File: config.mk
export PLATFORM = asap7
export DESIGN_NAME = wallace_mac_accumulator
export DESIGN_NICKNAME = d
export VERILOG_FILES = /design/src/rtl/wallace_mac_accumulator.sv
export SDC_FILE = /design/constraint.sdc
export NUM_CORES = 1
export LEC_CHECK = 0
export BUFFER_PORTS_ARGS = -buffer_cell BUFx2_ASAP7_75t_R
export CAP_MARGIN = 40
export CORE_MARGIN = 1.5
export CORE_UTILIZATION = 40
export CORNER = BC
export DETAILED_ROUTE_END_ITERATION = 12
export SYNTH_ARGS = -nofsm -noshare
export SYNTH_HDL_FRONTEND = slang
export SYNTH_SLANG_ARGS = --single-unit
File: constraint.sdc
# times in ps, capacitances in fF
create_clock -name clk -period 344 [get_ports clk]
set_input_delay 17.2 -clock clk [delete_from_list [all_inputs] [get_ports clk]]
set_output_delay 17.2 -clock clk [all_outputs]
set_load 1 [all_outputs]
File: src/rtl/wallace_mac_accumulator.sv
// Streaming MAC wrapper around an external 8x8 Wallace multiplier: registers operands,
// cuts the product path, accumulates per frame and hands the frame result downstream.
module wallace_mac_accumulator #(
  parameter int unsigned ACC_W = 24,
  parameter int unsigned CNT_W = 8
) (
  input  logic             clk,
  input  logic             rst,
  input  logic             in_valid,
  output logic             in_ready,
  input  logic [7:0]       in_a,
  input  logic [7:0]       in_b,
  input  logic             in_last,
  output logic [7:0]       mul_a,
  output logic [7:0]       mul_b,
  input  logic [16:0]      mul_p,
  output logic             out_valid,
  input  logic             out_ready,
  output logic [ACC_W-1:0] out_sum,
  output logic [CNT_W-1:0] out_cnt,
  output logic             out_ovf
);

  typedef enum logic [1:0] {StAccum, StDrain, StHold} state_e;

  state_e state_q, state_d;

  logic             in_xfer, out_xfer;
  logic [7:0]       mul_a_q, mul_b_q;
  logic             v1_q, last1_q;
  logic [16:0]      p2_q;
  logic             v2_q, last2_q;
  logic [ACC_W-1:0] acc_q, acc_new;
  logic [ACC_W:0]   sum_wide;
  logic [CNT_W-1:0] cnt_q, cnt_new;
  logic             ovf_q, ovf_new;
  logic             out_valid_q;
  logic [ACC_W-1:0] out_sum_q;
  logic [CNT_W-1:0] out_cnt_q;
  logic             out_ovf_q;

  assign in_ready  = (state_q == StAccum);
  assign in_xfer   = in_valid && in_ready;
  assign out_xfer  = out_valid_q && out_ready;
  assign mul_a     = mul_a_q;
  assign mul_b     = mul_b_q;
  assign out_valid = out_valid_q;
  assign out_sum   = out_sum_q;
  assign out_cnt   = out_cnt_q;
  assign out_ovf   = out_ovf_q;

  always_comb begin
    state_d = state_q;
    unique case (state_q)
      StAccum: if (in_xfer && in_last) state_d = StDrain;
      StDrain: if (v2_q && last2_q) state_d = StHold;
      StHold:  if (out_xfer) state_d = StAccum;
      default: state_d = StAccum;
    endcase
  end

  // Carry out of the widened add means the accumulator would wrap; clamp instead.
  always_comb begin
    sum_wide = {1'b0, acc_q} + {{(ACC_W - 16){1'b0}}, p2_q};
    acc_new  = sum_wide[ACC_W] ? '1 : sum_wide[ACC_W-1:0];
    ovf_new  = ovf_q | sum_wide[ACC_W];
    cnt_new  = (&cnt_q) ? cnt_q : cnt_q + CNT_W'(1);
  end

  always_ff @(posedge clk) begin
    if (rst) begin
      state_q <= StAccum;
      mul_a_q <= '0;
      mul_b_q <= '0;
      v1_q    <= 1'b0;
      last1_q <= 1'b0;
      p2_q    <= '0;
      v2_q    <= 1'b0;
      last2_q <= 1'b0;
    end else begin
      state_q <= state_d;
      v1_q    <= in_xfer;
      last1_q <= in_xfer && in_last;
      if (in_xfer) begin
        mul_a_q <= in_a;
        mul_b_q <= in_b;
      end
      v2_q    <= v1_q;
      last2_q <= last1_q;
      if (v1_q) p2_q <= mul_p;
    end
  end

  always_ff @(posedge clk) begin
    if (rst) begin
      acc_q       <= '0;
      cnt_q       <= '0;
      ovf_q       <= 1'b0;
      out_valid_q <= 1'b0;
      out_sum_q   <= '0;
      out_cnt_q   <= '0;
      out_ovf_q   <= 1'b0;
    end else begin
      if (out_xfer) out_valid_q <= 1'b0;
      if (v2_q) begin
        if (last2_q) begin
          // Publish the frame including this product and start the next frame from zero.
          out_sum_q   <= acc_new;
          out_cnt_q   <= cnt_new;
          out_ovf_q   <= ovf_new;
          out_valid_q <= 1'b1;
          acc_q       <= '0;
          cnt_q       <= '0;
          ovf_q       <= 1'b0;
        end else begin
          acc_q <= acc_new;
          cnt_q <= cnt_new;
          ovf_q <= ovf_new;
        end
      end
    end
  end

endmodule
==> results of run 1 <==
==> sequential cells by signal (all words and copies together) (netlist names) <==
| signal | count |
|---|---|
| acc_q | 24 |
| cnt_q | 8 |
| last1_q | 1 |
| last2_q | 1 |
| mul_a | 8 |
| mul_b | 8 |
| out_cnt | 8 |
| out_ovf | 1 |
| out_sum | 24 |
| out_valid | 1 |
| ovf_q | 1 |
| p2_q | 17 |
| state_q | 2 |
| v1_q | 1 |
| v2_q | 1 |
==> per-layer routing <==
metal	up-vias	share of wire [%]	GRT usage, %
M1	2451	-	-
M2	3254	42	15.6
M3	261	48	13.5
M4	61	6.5	1.96
M5	0	3.2	2.18
M6	0	0	0
M7	-	0	0
==> power groups by stage <==
| stage | Combinational, mW | Sequential (mW) | Clock (mW) |
|---|---|---|---|
| floorplan | 0.116 | 0.513 | 0 |
| global placement | 0.132 | 0.521 | 0 |
| detailed placement | 0.133 | 0.522 | 0 |
| CTS | 0.151 | 0.503 | 0.315 |
| global route | 0.157 | 0.505 | 0.326 |
| finish | 0.151 | 0.503 | 0.312 |
==> cells in the mapped netlist, drive strengths merged, types with 18 or more instances <==
| cell type | instances |
|---|---|
| AND2 | 29 |
| AO21 | 29 |
| BUF | 48 |
| DFFHQN | 106 |
| INV | 68 |
| NAND2 | 49 |
| NOR2 | 21 |
| OA21 | 33 |
| OA211 | 57 |
| OAI22 | 19 |
| OR2 | 26 |
| OR3 | 18 |
| XNOR2 | 26 |
==> kinds of logic (layout without fill, tap and decap cells) <==
group                    count (synthesis)  in the layout  share of synthesized area, %
AO/OA/AOI/OAI                          198            198                          29.1
XOR/XNOR                                43             43                          8.10
adder cells (fa/ha/maj)                 10             10                          1.63
buffers and inverters                  116            253                          7.70
flip-flops                             106            106                          36.3
AND/OR/NAND/NOR                        163            163                          17.2
==> layout by cell type (no fill, tap or decap), drive strengths merged <==
cell / n
BUF: 181
DFFHQN: 106
INV: 71
OA211: 57
NAND2: 49
OA21: 33
AND2: 29
AO21: 29
OR2: 26
XNOR2: 26
NOR2: 21
OAI22: 19
OR3: 18
XOR2: 17
AOI221: 12
AOI21: 11
OAI21: 10
MAJ: 9
AOI211: 9
AND3: 8
OR4: 5
OA22: 5
AO32: 5
AO211: 3
AND4: 3
OA31: 2
OR5: 2
AO221: 1
OA222: 1
NOR3: 1
NAND3: 1
AO222: 1
FA: 1
CKINVDC: 1
==> final timing paths <==
| path | endpoint | slack (ps) |
|---|---|---|
| worst max register to register | out_sum[18] | 28 |
| worst max-delay path | out_sum[18] | 28 |
| worst min-delay path | acc_q[1] | 2 |
| worst min register to register | last2_q | 34 |
==> repair_timing <==
item                                   4_1_cts  5_1_grt
endpoints found under the hold margin       38        1
setup buffers                                0        0
hold buffers                                71        1
==> cell type report <==
cell class,count,area [um2]
fillers,1070,109
multi-input cells,414,47.7
flip-flops and latches,106,30.9
repair buffers,169,12.5
well taps,106,3.09
inverters,68,2.97
clock buffers,12,1.66
clock inverters,4,0.685
==> critical path: cells and delay by family, from the launching register on <==
kind	cells	cell delay, ps
compound gates	3	67
simple gates	3	98
buf+inv	1	12
flops	1	50
fa+ha+maj	3	67
==> flow_summary.json, run 1 <==
{
  "outcome": "finished clean",
  "layout-drive-gt1-share_pct": 51.4,
  "synthCells": 636,
  "rsz0062_at_grt": "false",
  "nNetsFinal": 807,
  "postLayoutCoreUtil_pct": 47.7,
  "path_clk_slew_ps": 25,
  "drc": 0,
  "final_cell_area_um2": 99.5,
  "p_per_area_mw_per_mm2": 9700,
  "required_ps": 382,
  "pwr-share-seq_pct": 52.1,
  "cts_made_buffers": 9,
  "ys.flop_type": "DFFHQNx1",
  "grt_pass1_vias": 5754,
  "setup-tns-final_ps": 0,
  "syn-mean-instance-area_um2": 0.134,
  "switching_power_mw": 0.261,
  "hold_ws_ps": 2.08,
  "reg2regPathDepth": 10,
  "cts_resized": 0,
  "yosys_warnings": 1,
  "drtIter0Drc": 136,
  "sw_frac_of_total_pct": 27.0,
  "drtPass1Iterations": 3,
  "ys_types": 38,
  "cts_num_sinks": 106,
  "dpl.cell_count": 791,
  "synth_top_area_share_pct": 36.3,
  "leakagePower_nw": 63.6,
  "yosysTopAreaCell": "DFFHQNx1",
  "hpwl_mm": 1.29,
  "diodes": 0,
  "fmax_mhz": 3170,
  "worstHoldPathType": "in -> reg",
  "finClkSkew_ps": 3.81,
  "async_flop_share_pct": 0,
  "drv_cap": 0,
  "ys_ff_latch": 106,
  "wl_m4_um": 112,
  "relSlewSlack_pct": 46.7,
  "cp_slowest_cell": "DFFHQNx1",
  "viasPerCell": 6.86,
  "rows": 53,
  "min_from": "rst",
  "finalHoldViolCount": 0,
  "path_cells": "OR2x2, FAx1, INVx1, MAJx2, MAJx2, OA21x2, OA21x2, OR2x2, AND2x2, AOI221x1",
  "peakVddDrop_v": 0.00387,
  "p_total_mw": 0.966,
  "ys_seq_area_share_pct": 36.3,
  "clockBufferDepth": 2,
  "grt_max_degree": 40,
  "setup_viol": 0,
  "internal_power_mw": 0.705,
  "place.gp.congestion": 0.548,
  "maxSlewViolCount": 0,
  "pwr-share-comb_pct": 15.6,
  "vias": 6027,
  "end_kind": "flop",
  "route.m3.wl_um": 822,
  "coreArea_um2": 209,
  "crit_type": "reg -> reg",
  "cts_tree": "built",
  "pin_count": 89,
  "power.share.clock_pct": 32.3,
  "grtUsageTotal_pct": 6.82,
  "dieArea_um2": 310,
  "pre_cts_ws_ps": 39.3,
  "syn2layout_area_growth_pct": 16.8,
  "synthTopCellsByArea": "DFFHQNx1, OA211x2, NAND2x1",
  "wl_per_cell_um": 1.96,
  "drt_wl_total_mm": 1.72,
  "startpoint": "acc_q[0]",
  "critPathMaxFanout": 16,
  "cts.htree.levels": 3,
  "fin_ws_ps": 28.2,
  "post-route-period-util_pct": 91.8,
  "start_util_pct": 40.8,
  "port_buffers": 88,
  "wl_m2_um": 732,
  "fin_crit_ps": 316,
  "worst_ep_arrival_time_ps": 354,
  "start_kind": "flop",
  "placed_cell_area_um2": 91.9,
  "overflow": 0,
  "tightest_slew_ps": 171,
  "syn-num-nets": 675,
  "insertion_delay_ps": 51,
  "die_h_um": 17.6,
  "reg2reg_from": "acc_q[0]",
  "post_layout_nonfiller_instances": 879,
  "die_x_um": 17.6,
  "cp_slowest_stage_delay_ps": 50,
  "root_buffer": "BUFx4",
  "worstHoldPathCells": 3,
  "syn_area_um2": 85.2,
  "grt_pass1_wl_mm": 2.75,
  "ant_nets": 0
}
No activity file was read; power rests on OpenSTA's default activity.
==> inputs of run 2 (changes only) <==
==> constraint.sdc (replaced) <==
# times in ps, capacitances in fF
create_clock -name clk -period 390 [get_ports clk]
set_input_delay 19.5 -clock clk [delete_from_list [all_inputs] [get_ports clk]]
set_output_delay 19.5 -clock clk [all_outputs]
set_load 1 [all_outputs]
==> run 2 against run 1 <==
Global-route usage about the same; combinational power fell by 13%; clock skew grew 0.44 ps.
==> flow_summary.json, run 2 (synthesis gave the netlist of run 1 again) <==
{
  "clockBufferDepth": 2,
  "peakVddDrop_v": 0.00254,
  "crit_type": "reg -> reg",
  "post-route-period-util_pct": 81.1,
  "postLayoutCoreUtil_pct": 47.8,
  "drc": 0,
  "layout-drive-gt1-share_pct": 51.2,
  "r2r-end": "out_sum[22]",
  "r2r_setup_slack_ps": 74,
  "cts_resized": 0,
  "drt_wl_total_mm": 1.71,
  "min_from": "rst",
  "grt_pass1_wl_mm": 2.77,
  "place.gp.congestion": 0.553,
  "finClkSkew_ps": 4.25,
  "cts.htree.levels": 3,
  "finalHoldViolCount": 0,
  "cts_num_sinks": 106,
  "final_common_cell": "BUFx2",
  "nNetsFinal": 804,
  "cts_hold_buf": 71,
  "viasPerCell": 6.93,
  "insertion_delay_ps": 52,
  "worst_ep_arrival_time_ps": 355,
  "drtIter0Drc": 120,
  "sw_frac_of_total_pct": 27.8,
  "drtPass1Iterations": 3,
  "port_buffers": 88,
  "critPathMaxFanout": 16,
  "die_x_um": 17.6,
  "rows": 53,
  "vias": 6071,
  "start_util_pct": 40.8,
  "pin_count": 89,
  "diodes": 0,
  "end_kind": "flop",
  "switching_power_mw": 0.233,
  "pwr-share-seq_pct": 53.0,
  "grt_max_degree": 33,
  "internal_power_mw": 0.605,
  "reg2reg_from": "acc_q[0]",
  "cts_setup_buffers": 0,
  "root_buffer": "BUFx4",
  "reg2regPathDepth": 10,
  "cts_tree": "built",
  "worstHoldPathCells": 3,
  "syn2layout_area_growth_pct": 17.1,
  "outcome": "finished clean",
  "leakagePower_nw": 63.2,
  "grt_pass1_vias": 5861,
  "tightest_slew_ps": 162,
  "whs_endpoint": "acc_q[0]",
  "p_per_area_mw_per_mm2": 8400,
  "hpwl_mm": 1.28,
  "ant_nets": 0,
  "drv_cap": 0,
  "rsz0062_at_grt": "false",
  "worstHoldPathType": "in -> reg",
  "overflow": 0,
  "cts_made_buffers": 9,
  "grtUsageTotal_pct": 6.83,
  "maxSlewViolCount": 0,
  "fin_crit_ps": 316,
  "dieArea_um2": 310,
  "start_kind": "flop",
  "path_clk_slew_ps": 26,
  "power.share.clock_pct": 31.2,
  "fmax_mhz": 3160,
  "hold_ws_ps": 4.45,
  "top_layer": "M5",
  "wl_m4_um": 116,
  "mostFrequentLayoutCells": "BUFx2, DFFHQNx1, INVx1",
  "setup_viol": 0,
  "pwr-share-comb_pct": 15.7,
  "setup-tns-final_ps": 0,
  "wl_per_cell_um": 1.95,
  "coreArea_um2": 209,
  "wl_m2_um": 728,
  "relSlewSlack_pct": 49.4,
  "die_h_um": 17.6,
  "required_ps": 428,
  "route.m3.wl_um": 811
}
-- run 2: cell count changes in the layout (fill, tap and decap cells not counted), sizes merged --
cell / previous run / this run
CKINVDC: 1 / 4
INV: 71 / 69
BUF: 181 / 177
-- run 2: worst max-delay path, stage by stage, from the launching register on --
cell and delay (ps):
DFFHQNx1 50, OR2x2 24, FAx1 22, INVx1 12, MAJx2 22, MAJx2 23
OA21x2 23, OA21x2 29, OR2x2 38, AND2x2 35, AOI221x1 14
-- run 2: how the worst max path moves through the flow --
stage / start / end / slack, ps / cells past startpoint
floorplan: p2_q[0] / acc_q[16] / 111 / 11
global placement: p2_q[0] / out_sum[22] / 91 / 10
detailed placement: p2_q[0] / out_sum[22] / 86 / 10
CTS: p2_q[0] / out_sum[10] / 79 / 10
global route: acc_q[0] / out_sum[12] / 64 / 10
finish: acc_q[0] / out_sum[22] / 74 / 10
-- run 2: per-layer routing --
metal  vias up  GRT usage [%]
M6           0              0
M7           -              0
M4          63           2.03
M3         251           13.4
M2        3312           16.0
M5           0           1.87
M1        2445              -
-- run 2: cell type report --
class / count / area (um2)
clock inverters: 5 / 1.43
fillers: 1060 / 109
inverters: 68 / 2.97
repair buffers: 166 / 12.3
clock buffers: 11 / 1.39
well taps: 106 / 3.09
flip-flops and latches: 106 / 30.9
multi-input cells: 414 / 47.7
-- run 2: power by group through the flow --
| stage | logic (mW) | registers (mW) | clock network (mW) |
|---|---|---|---|
| floorplan | 0.102 | 0.452 | 0 |
| global placement | 0.116 | 0.461 | 0 |
| detailed placement | 0.116 | 0.461 | 0 |
| CTS | 0.132 | 0.445 | 0.265 |
| global route | 0.138 | 0.446 | 0.278 |
| finish | 0.132 | 0.444 | 0.262 |
-- run 2: metrics by stage --
stage               worst slack (ps)  cells  total power, mW  instance area, um2
floorplan                        111    636            0.555                85.2
CTS                             78.8    876            0.842                99.8
global placement                91.3    789            0.576                91.8
finish                          73.5    876            0.838                99.8
detailed placement              85.9    789            0.577                91.8
global route                    64.1    876            0.861                99.8
